**src/rtl/return_address_stack.sv**
```systemverilog
// Return address stack for call/return prediction: circular buffer with
// overwrite-on-full, same-cycle replace backup, and flush rollback.
module return_address_stack #(
  parameter int DEPTH      = 8,
  parameter int ADDR_WIDTH = 32
) (
  input  logic                  clk,
  input  logic                  rst_n,
  input  logic                  RAS_push,
  input  logic [ADDR_WIDTH-1:0] push_addr,
  input  logic                  RAS_pop,
  input  logic                  RAS_rollback_pop_id,
  input  logic                  RAS_rollback_push_id,
  input  logic                  RAS_rollback_push_ex,
  input  logic                  WR_ra_track_en,
  input  logic [4:0]            WR_ra_track_data,
  output logic [ADDR_WIDTH-1:0] RAS_top,
  output logic                  RAS_top_valid,
  output logic [4:0]            RAS_ra_track,
  output logic                  RAS_full
);

  localparam int PTR_W = $clog2(DEPTH);
  localparam int CNT_W = $clog2(DEPTH + 1);

  logic [ADDR_WIDTH-1:0] entry [DEPTH];
  logic [ADDR_WIDTH-1:0] bk;
  logic                  bk_valid, bk_valid_next;
  logic [PTR_W-1:0]      wp, wp_next, wp_m1;
  logic [CNT_W-1:0]      cnt, cnt_next;
  logic [4:0]            ra_track;

  logic rollback, do_push, do_pop, do_replace, restore;
  int   delta, cnt_rb;

  assign wp_m1      = wp - PTR_W'(1);
  assign rollback   = RAS_rollback_pop_id | RAS_rollback_push_id | RAS_rollback_push_ex;
  assign do_push    = RAS_push & ~RAS_pop & ~rollback;
  assign do_pop     = RAS_pop & ~RAS_push & ~rollback;
  assign do_replace = RAS_push & RAS_pop & ~rollback;
  // Paired ID rollbacks undo a replace: the overwritten entry comes back from bk.
  assign restore    = RAS_rollback_pop_id & RAS_rollback_push_id & bk_valid;

  // NOTE: every variable driven here gets a default first so no latch is inferred.
  always_comb begin
    wp_next       = wp;
    cnt_next      = cnt;
    bk_valid_next = bk_valid;
    delta  = int'(RAS_rollback_push_id) + int'(RAS_rollback_push_ex)
           - int'(RAS_rollback_pop_id);
    cnt_rb = int'(cnt) + delta;
    if (cnt_rb < 0)     cnt_rb = 0;
    if (cnt_rb > DEPTH) cnt_rb = DEPTH;

    if (rollback) begin
      wp_next       = wp + PTR_W'(delta);
      cnt_next      = CNT_W'(cnt_rb);
      bk_valid_next = 1'b0;
    end else if (do_replace) begin
      bk_valid_next = 1'b1;
    end else if (do_push) begin
      wp_next       = wp + PTR_W'(1);
      cnt_next      = (cnt == CNT_W'(DEPTH)) ? cnt : cnt + CNT_W'(1);
      bk_valid_next = 1'b0;
    end else if (do_pop) begin
      bk_valid_next = 1'b0;
      if (cnt != '0) begin
        wp_next  = wp_m1;
        cnt_next = cnt - CNT_W'(1);
      end
    end
  end

  // NOTE: state registers use non-blocking assignments so all updates see pre-edge values.
  always_ff @(posedge clk or negedge rst_n) begin
    if (!rst_n) begin
      wp       <= '0;
      cnt      <= '0;
      bk_valid <= 1'b0;
      ra_track <= 5'd1;
    end else begin
      wp       <= wp_next;
      cnt      <= cnt_next;
      bk_valid <= bk_valid_next;
      if (WR_ra_track_en)
        ra_track <= WR_ra_track_data;
      else if (RAS_pop && !rollback)
        ra_track <= 5'd1;
    end
  end

  // NOTE: entry storage and bk are deliberately unreset; cnt/bk_valid qualify them.
  always_ff @(posedge clk) begin
    if (do_push)
      entry[wp] <= push_addr;
    else if (do_replace) begin
      entry[wp_m1] <= push_addr;
      bk           <= entry[wp_m1];
    end else if (restore)
      entry[wp_m1] <= bk;
  end

  assign RAS_top       = entry[wp_m1];
  assign RAS_top_valid = (cnt != '0);
  assign RAS_full      = (cnt == CNT_W'(DEPTH));
  assign RAS_ra_track  = ra_track;

endmodule

```
**config.mk**
```make
export PLATFORM = ihp-sg13g2
export DESIGN_NAME = return_address_stack
export DESIGN_NICKNAME = d
export VERILOG_FILES = /design/src/rtl/return_address_stack.sv
export SDC_FILE = /design/constraint.sdc
export NUM_CORES = 1
export LEC_CHECK = 0
export BUFFER_PORTS_ARGS = -buffer_cell sg13g2_buf_2
export CORE_ASPECT_RATIO = 0.7
export CORE_UTILIZATION = 50
export DETAILED_ROUTE_END_ITERATION = 10
export GPL_ROUTABILITY_DRIVEN = 0
export PLACE_DENSITY = 0.68
export SETUP_SLACK_MARGIN = 0.1
export SYNTH_ARGS = -nofsm -noshare
export SYNTH_HDL_FRONTEND = slang
export SYNTH_SLANG_ARGS = --single-unit
export TNS_END_PERCENT = 1
```
**constraint.sdc**
```tcl
create_clock -name clk -period 1.5 [get_ports clk]
set_input_delay 0.15 -clock clk [delete_from_list [all_inputs] [get_ports clk]]
set_output_delay 0.15 -clock clk [all_outputs]
set_load 0.02 [all_outputs]
```
# --- Yosys cells after proc, flatten, opt, wreduce, memory -nomap -nowiden ---
# Memory sizes are Yosys's and may differ from the RTL's.
# Index checks and enable logic that the tools add are counted.
word_totals:
  mem_bits_ro: 0
  ramBits: 256
  latch_bits: 0
  memories: 1
  register_bits: 45
mem_list:
  columns: ["name", "depth", "word_bits", "read_ports", "rd_ports_with_merged_regs", "wr", "line_no", "rtl"]
  rows:
  - ["entry", 8, 32, 1, 0, 1, "26", "logic [ADDR_WIDTH-1:0] entry [DEPTH];"]
classes:
  shifts: 0
  n_div: 0
  n_addsub: 8
  n_lt_le_gt_ge: 2
  n_reduce_logical: 11
  n_mux: 32
  bitwise: 15
  multipliers: 0
  n_eq_ne: 3
op_table:
  columns: ["op", "count"]
  rows:
  - ["$mux 32", 3]
  - ["$gt 32x5->1 const B", 1]
  - ["$reduce_or 32->1", 1]
  - ["$mux 4", 7]
  - ["$mux 3", 6]
  - ["$mux 1", 14]
  - ["$mux 5", 2]
  - ["$and 1x1->1", 8]
  - ["$reduce_bool 4->1", 2]
  - ["$add 5x3->6", 1]
  - ["$lt 6x1->1 const B", 1]
  - ["$reduce_bool 3->1", 2]
  - ["$add 4x1->4 const B", 1]
  - ["$eq 4x4->1 const B", 1]
  - ["$not 1->1", 4]
  - ["$reduce_and 4->1", 1]
  - ["$sub 4x1->4 const B", 1]
  - ["$add 3x1->3 const B", 1]
  - ["$add 3x3->3", 1]
  - ["$ne 3x3->1 const B", 1]
  - ["$or 1x1->1", 3]
  - ["$reduce_and 3->1", 1]
  - ["$sub 2x1->3", 1]
  - ["$sub 3x1->3 const B", 1]
  - ["6 further kinds", 6]

# --- Logic depth before layout (Yosys ltp) ---
# Gate-level depths: netlist of the first run.
logic_depth:
  depth_word: 10
  depth_mapped: 10

# --- Least setup slack after synthesis of the first run ---
# Ideal clock, no wire load.
synth_path:
  kind: "reg-to-reg"
  from: "register wp[1]"
  to: "register bk[1], read port of entry"
  path_slack_ns: 0.203
  period_less_slack_ns: 1.297
  setup_time_ns: 0.122
  arrival_time_ns: 1.175
  stages_incl_launch_ff: 7
  n_path_buf: 3
  t_required_ns: 1.378
  cell_sequence: "dfrbpq_1 -> buf_2 -> buf_2 -> buf_1 -> mux4_1 -> mux2_1 -> mux2_1"
synth_between:
  elab_chain_len: 2
synth_rtl:
  columns: ["element", "line_no", "rtl"]
  rows:
  - ["from (decl)", "29", "logic [PTR_W-1:0] wp, wp_next, wp_m1;"]
  - ["from (signal assigned)", "82", "wp <= wp_next;"]
  - ["$sub 3x1->3", "36", "assign wp_m1 = wp - PTR_W'(1);"]
  - ["$mem_v2 8x32", null, null]
  - ["via RAS_top[1]", "17", "output logic [ADDR_WIDTH-1:0] RAS_top,"]
  - ["to (decl)", "27", "logic [ADDR_WIDTH-1:0] bk;"]
# The timed path passes the listed nets, and every way through them passes these cells.
# A chain may end at the register's enable or synchronous reset.

# --- Final worst setup path of the first run ---
layout_path:
  from: "register wp[1]"
  to: "output RAS_top[24]"
layout_between:
  elab_chain_len: 2
layout_rtl:
  columns: ["element", "line_no"]
  rows:
  - ["$sub 3x1->3", "36"]
  - ["$mem_v2 8x32", null]
  - ["to (decl)", "17"]
# Every way passes these cells.

==> summary.md, run 1 <==
| Metric | Value |
|---|---|
| RSZ-0062 raised after global routing | yes |
| Pwr dens | between 1000 and 1500 nW/um^2 |
| Final worst slack | -0.03974 ns |
| Crit end category | primary output |
| Critical path cell sequence | buf_8 > buf_16 > buf_8 > mux2_1 > a22oi_1 > a221oi_1 > buf_2 > buf_8 |
| Crit-path max FO | 7 |
| Mapped Area | approximately 27000 sq um |
| Slew @ Worst Pin | 0.5261 ns |
| CP peak stage delay | roughly 0.23 ns |
| WP buf/inv | 5 |
| Largest delay share family, worst path | buffers and inverters |
| Yosys cell types | 32 |
| CTS Buf Count | 47 |
| Number of global-route vias before repair | 11163 |
| Routed via count | 10408 |
| Number of H-tree levels | 3 |
| Gate count after technology mapping | about 1300 |
| Maximum clock path buffer count | 3 |
| # diodes | 0 |
| Avg WL per Cell | around 29 um |
| DR pass1 iterations | 5 |
| Layout Cells excl Fill | around 1800 |
| Period utilisation layout | 1.026 |
| Critical setup path kind | flop to primary output |
| CORE AREA | between 50000 and 60000 sq um |
| CTS tree | done |
| Final net count | approximately 1800 |
| Fillers | roughly 2500 |
| Detailed-placement wirelength estimate | roughly 39 mm |
| P&R area growth vs syn | 22.51% |
| Initial antenna violation count | 0 |
| Worst Path Arrival | about 1.4 ns |
| Multi-input gate area | approximately 11000 sq um |
| Root buf cell | buf_8 |
| Top Ports | 84 |
| WL final | 50.98 mm |
| Chip height | roughly 230 um |
| Worst Path Required | about 1.4 ns |
| First-pass GRT wire length | around 78 mm |
| Max VDD drop | ~15 mV |
| Fmax | between 600 and 700 MHz |
| Final hold viol count | 0 |
| GRT Util Overall | 0.09329 |
| Pin count of the biggest net entering global routing | 9 |
| Starting DRT DRC Count | 404 |
| #FFs+latches synth | 301 |
| P_leak | between 1000 and 1500 nW |
| Clock-pin slew on the worst setup and hold paths | 0.03 ns |
| Final min period | about 1.5 ns |
| Sequential Area | approximately 15000 sq um |
| Hold Path Class | input pin to asynchronous set/reset pin |
| Most common cell on crit path | buf_8 |
| Status | finished with violations |
| Most frequent cells in the layout | 298 x dfrbpq_1, 288 x tiehi, 188 x mux2_1 |
| Clock skew | 0.01174 ns |
| GR Overflow Total | 0 |
| DRC | 0 |
| Commonest non-fill, non-tap cell in the layout | dfrbpq_1 |
| Syn Area/Cell | 21.21 sq um |
| YS warnings | 1 |
| Maxcap violations | 0 |
| Failing checks | negative setup slack |
| Starting Density | 0.5127 |
| Layout cell share with drive strength beyond 1 | 0.1520 |
| PortBufs | 83 |
| Fin. max-slew vios | 0 |
| Slowest cell on crit path | dfrbpq_2 |
| Num tapcells | 0 |
| Die area | around 70000 sq um |
| Worst slew margin relative to its limit | 0.7902 |
| Clock sink count | 301 |
| Max-fanout violation count | 0 |
| Vias per cell | ~5.9 |
| Sequential element share of the synthesized area | 0.5523 |
| Worst setup SP type | flop |
| Worst-skew pair later-pin latency | about 0.31 ns |
| # setup viols final | 8 |
| Post-placement setup slack | -0.009699 ns |
| Core Rows | 50 |
| Post-placement cell count | 1686 |
| Die width | roughly 310 um |
| Final ANT Viol Nets | 0 |
## what timing repair did
item / CTS / global route
endpoints found under the setup margin: 144 / 247
gates resized for setup: 88 / 11
endpoints found under the hold margin: 5 / 0
cloned: 0 / 0
setup buffers: 14 / 1
hold buffers: 6 / 0
pin swaps: 14 / 6
## worst paths after layout
kind	start	endpoint	slack, ns	cells after the start
hold reg to reg	RAS_ra_track[3]$_DFFE_PN0P_	RAS_ra_track[3]$_DFFE_PN0P_	0.29	2
hold / removal	rst_n	RAS_ra_track[0]$_DFFE_PN1P_	0.09	1
min in group clk	RAS_pop	bk_valid$_DFFE_PN0P_	0.11	4
setup / recovery	wp[1]$_DFFE_PN0P_	RAS_top[24]	-0.04	8
setup reg to reg	bk_valid$_DFFE_PN0P_	entry[7][14]$_DFFE_PP_	0.02	7
max in group asynchronous	rst_n	cnt[2]$_DFFE_PN0P_	1.11	2
## Yosys cell counts
library cell	number	area share
a21o_1	37	0.018
a21oi_1	180	0.061
a221oi_1	11	0.0060
a22oi_1	23	0.0093
and2_1	48	0.016
buf_1	46	0.013
buf_2	20	0.0068
buf_4	17	0.0092
buf_8	22	0.019
dfrbpq_1	301	0.55
inv_1	6	0.0012
inv_2	1	0.00027
mux2_1	192	0.13
mux4_1	40	0.057
nand2_1	24	0.0065
nand2b_1	37	0.013
nand3_1	3	0.0010
nand3b_1	2	0.00095
nand4_1	2	0.00082
nor2_1	151	0.041
nor2_2	1	0.00041
nor2b_1	9	0.0031
nor3_1	10	0.0034
nor3_2	3	0.0018
nor4_2	2	0.0016
o21ai_1	50	0.017
or2_1	3	0.0010
or3_1	8	0.0038
or4_1	2	0.0011
tiehi	1	0.00027
xnor2_1	5	0.0027
xor2_1	2	0.0011
## metal layers
metal   track usage  vias to the layer above  wire [um]
Metal5            0                        -          0
Metal4     0.001528                        0        736
Metal3       0.1643                      124      24440
Metal2       0.2122                     4827      25800
Metal1            -                     5457          -
## stage by stage
stage	TNS (ns)	power, mW	util	cell area [sq um]	hold WS (ns)
6_report	-0.1442	34.26	0.6281	32710	0.08754
3_5_place_dp	-0.03820	26.38	0.5732	29850	0.2852
4_1_cts	-0.6647	34.22	0.6268	32640	0.05746
2_1_floorplan	0	23.38	-	28780	0.2456
5_1_grt	-4.823	35.70	0.6281	32710	0.05083
3_3_place_gp	0	26.12	0.5732	29850	0.2808
## worst register-to-register path, stage delays in order, from the launching register on
cell and delay, ns:
dfrbpq_1 0.21, nand3_1 0.26, o21ai_1 0.15, buf_1 0.13, nand2b_1 0.06, and2_1 0.21, buf_4 0.19, mux2_1 0.16
## cell type report
cell class              instances  share of cell area
tie cells                     288             0.06390
clock buffers                  50             0.06268
flip-flops and latches        301              0.4510
multi-input cells             845              0.3267
inverters                       7            0.001387
repair buffers                266             0.09430
## state kept, by name (all words and copies together), names as in the netlist
name / flops
bk_valid: 1
RAS_ra_track: 5
bk: 32
entry: 256
cnt: 4
wp: 3
## cell families after synthesis
kind of cell           count (synthesis)  synth area share
flip-flops                           301            0.5523
buffers and inverters                112           0.04947
AO/OA/AOI/OAI                        301            0.1111
other                                  1         0.0002718
multiplexers                         232            0.1876
AND/OR/NAND/NOR                      305           0.09548
XOR/XNOR                               7          0.003806
## power breakdown
group	switching, mW	total [mW]	internal, mW
logic	4.90	10.7	5.78
registers	1.27	16.9	15.6
clock network	2.33	6.68	4.35
Note: power is estimated with default switching activity, not from simulation.
==> run 2, diff against run 1 <==
RECOVER_POWER = 25   (was not set)
==> run 2 against run 1 <==
  * The flow still finishes with violations (negative setup slack)
  * Die area unchanged
  * Highest routed layer is now Metal5
  * Utilization about the same
  * Sequential power about the same
  * Largest cell class unchanged
  * Clock power about the same
  * Largest power group unchanged
==> summary.md, run 2 (synthesis gave the netlist of run 1 again) <==
| Metric | Value |
|---|---|
| Die width | 311.2 um (unchanged) |
| Register bank with the most flops | entry |
| R2R Path End | entry[7][14]$_DFFE_PP_ |
| Sw power | 8.477 mW (-0.21%) |
| # diodes | 0 (unchanged) |
| Number of H-tree levels | 3 (unchanged) |
| Initial antenna violation count | 0 (unchanged) |
| Worst-skew pair later-pin latency | 0.31 ns (about the same) |
| Clock skew | 0.01128 ns (-0.0004613 ns) |
| P&R area growth vs syn | 22.42% (about the same) |
| Starting Density | 0.5127 (unchanged) |
| Power Internal | 25.75 mW (about the same) |
| Critical path cell sequence | buf_8 > buf_16 > buf_8 > mux2_1 > a22oi_1 > a221oi_1 > buf_2 > buf_8 |
| Hold Path Class | input pin to flop |
| Comb power frac | 0.311 (about the same) |
| Sequential power share | 0.494 (about the same) |
| Max reg flops | 256 (unchanged) |
| Num tapcells | 0 (unchanged) |
| Worst Reg-to-Reg Cells | 7 (unchanged) |
| P_leak | 1448 nW (about the same) |
| WL final | 50.98 mm (about the same) |
| Status | finished with violations |
| Fillers | 2518 (+0.20%) |
| Maxcap violations | 0 (unchanged) |
| Top Ports | 84 (unchanged) |
| Final ANT Viol Nets | 0 (unchanged) |
| Worst Path Arrival | 1.37 ns (-0.02 ns) |
| RSZ-0062 raised after global routing | yes |
| Worst slew margin relative to its limit | 0.7950 (+0.004801) |
| Global-route Metal4 utilization | 0.001528 (unchanged) |
| Total Power | 34.23 mW (about the same) |
| First-pass GRT wire length | 78.39 mm (unchanged) |
| Starting DRT DRC Count | 376 (-6.9%) |
| Worst Hold Path Cells | 4 |
| Crit end category | primary output |
| CP peak stage delay | 0.22 ns (about the same) |
| Root buf cell | buf_8 |
| Routed via count | 10349 (-0.57%) |
| Final net count | 1801 (unchanged) |
| Avg WL per Cell | 29.01 um (about the same) |
| Crit-path max FO | 7 (unchanged) |
| DR pass1 iterations | 4 (-1) |
| Fmax | 658.4 MHz (+1.4%) |
| Commonest non-fill, non-tap cell in the layout | dfrbpq_1 |
| Worst R2R Start | bk_valid$_DFFE_PN0P_ |
| Flop2flop setup slack | 0.02 ns (about the same) |
| GR peak layer | Metal2 |
| DRC | 0 (unchanged) |
| Layout cell share with drive strength beyond 1 | 0.1463 (-0.005692) |
| Metal2 global-route usage | 0.2122 (unchanged) |
| Setup TNS | -0.1125 ns (+0.03179 ns) |
| # setup viols final | 9 (+1) |
| CTS tree | done |
| PortBufs | 83 (unchanged) |
| Chip height | 228.3 um (unchanged) |
| GRT Util Overall | 0.09329 (unchanged) |
| Final hold viol count | 0 (unchanged) |
| Detailed-placement wirelength estimate | 39.23 mm (unchanged) |
| Worst setup SP type | flop |
| Final min period | 1.519 ns (-0.02101 ns) |
| Maximum clock path buffer count | 3 (unchanged) |
| GR Overflow Total | 0 (unchanged) |
| Clock-pin slew on the worst setup and hold paths | 0.03 ns (about the same) |
| Number of global-route vias before repair | 11163 (unchanged) |
| WP buf/inv | 5 (unchanged) |
| Slew @ Worst Pin | 0.5140 ns (-0.01204 ns) |
| Failing checks | negative setup slack |
| Period utilisation layout | 1.012 (-0.01401) |
| Post-placement setup slack | -0.009699 ns (unchanged) |
| Hold Path Sink | bk_valid$_DFFE_PN0P_ |
| Max VDD drop | 15.16 mV (about the same) |
| Pwr dens | 1047 nW/um^2 (about the same) |
| Slowest cell on crit path | dfrbpq_2 |
| Critical setup path kind | flop to primary output |
| CTS Buf Count | 47 (unchanged) |
| Most common cell on crit path | buf_8 |
| Clock Power Share | 0.195 (about the same) |
| Largest delay share family, worst path | buffers and inverters |
| Fin. max-slew vios | 0 (unchanged) |
| Most frequent cells in the layout | 298 x dfrbpq_1, 288 x tiehi, 189 x mux2_1 |
| Hold Path Origin | RAS_pop |
| Die area | 71060 sq um (unchanged) |
| Final worst slack | -0.01872 ns (+0.02101 ns) |
| Clock sink count | 301 (unchanged) |
| GR Util Metal3 | 0.1643 (unchanged) |
| Min Hold Slack | 0.1124 ns (+0.02487 ns) |
| Core Rows | 50 (unchanged) |
| Vias per cell | 5.890 (-0.57%) |
| Worst Path Required | 1.35 ns (about the same) |
| Sw Share | 0.2476 (-0.0003255) |
| CORE AREA | 52070 sq um (unchanged) |
| Max-fanout violation count | 0 (unchanged) |
| Pin count of the biggest net entering global routing | 9 (unchanged) |
## run 2: metrics by stage
stage | util | cells | area (sq um)
finish | 0.6277 | 1757 | 32680
global route | 0.6277 | 1757 | 32680
CTS | 0.6268 | 1756 | 32640
detailed placement | 0.5732 | 1686 | 29850
global placement | 0.5732 | 1686 | 29850
floorplan | - | 1546 | 28780
## run 2: worst max path at each step
stage,from,endpoint,slack [ns],depth (start not counted)
2_1_floorplan,wp[1]$_DFFE_PN0P_,bk[1]$_DFFE_PP_,0.20,6
3_3_place_gp,wp[0]$_DFFE_PN0P_,RAS_top[2],0.02,6
3_5_place_dp,RAS_rollback_pop_id,entry[7][20]$_DFFE_PP_,-0.01,8
4_1_cts,wp[1]$_DFFE_PN0P_,RAS_top[21],-0.06,7
5_1_grt,wp[1]$_DFFE_PN0P_,RAS_top[24],-0.13,8
6_report,wp[1]$_DFFE_PN0P_,RAS_top[25],-0.02,8
## run 2: power by group through the flow
stage / Clock [mW] / Sequential [mW] / Combinational, mW
4_1_cts: 6.73 / 16.9 / 10.6
3_3_place_gp: 0 / 16.9 / 9.23
2_1_floorplan: 0 / 16.4 / 6.97
6_report: 6.67 / 16.9 / 10.7
3_5_place_dp: 0 / 17.0 / 9.42
5_1_grt: 6.99 / 17.2 / 11.5
## run 2: what timing repair did
item                                    CTS  global route
endpoints found under the setup margin  144           247
gates resized for setup                  88            11
pin swaps                                14             6
endpoints found under the hold margin     5             0
setup buffers                            14             1
hold buffers                              6             0
## run 2: layer usage
layer | vias up | wire length, um
Metal5 | - | 12
Metal2 | 4774 | 25870
Metal3 | 115 | 24400
Metal4 | 2 | 696
Metal1 | 5458 | -
## run 2: final cells by class
cell class              count  area (sq um)  share of cell area
multi-input cells         845         10680              0.3267
tie cells                 288          2090             0.06395
clock buffers              50          2050             0.06273
repair buffers            266          3070             0.09393
flip-flops and latches    301         14750              0.4513
inverters                   7         45.36            0.001388
## run 2: worst min-delay path, stage by stage
cell and delay [ns]:
buf_2 0.08, nor2_1 0.04, a21oi_1 0.07, nor2_1 0.04
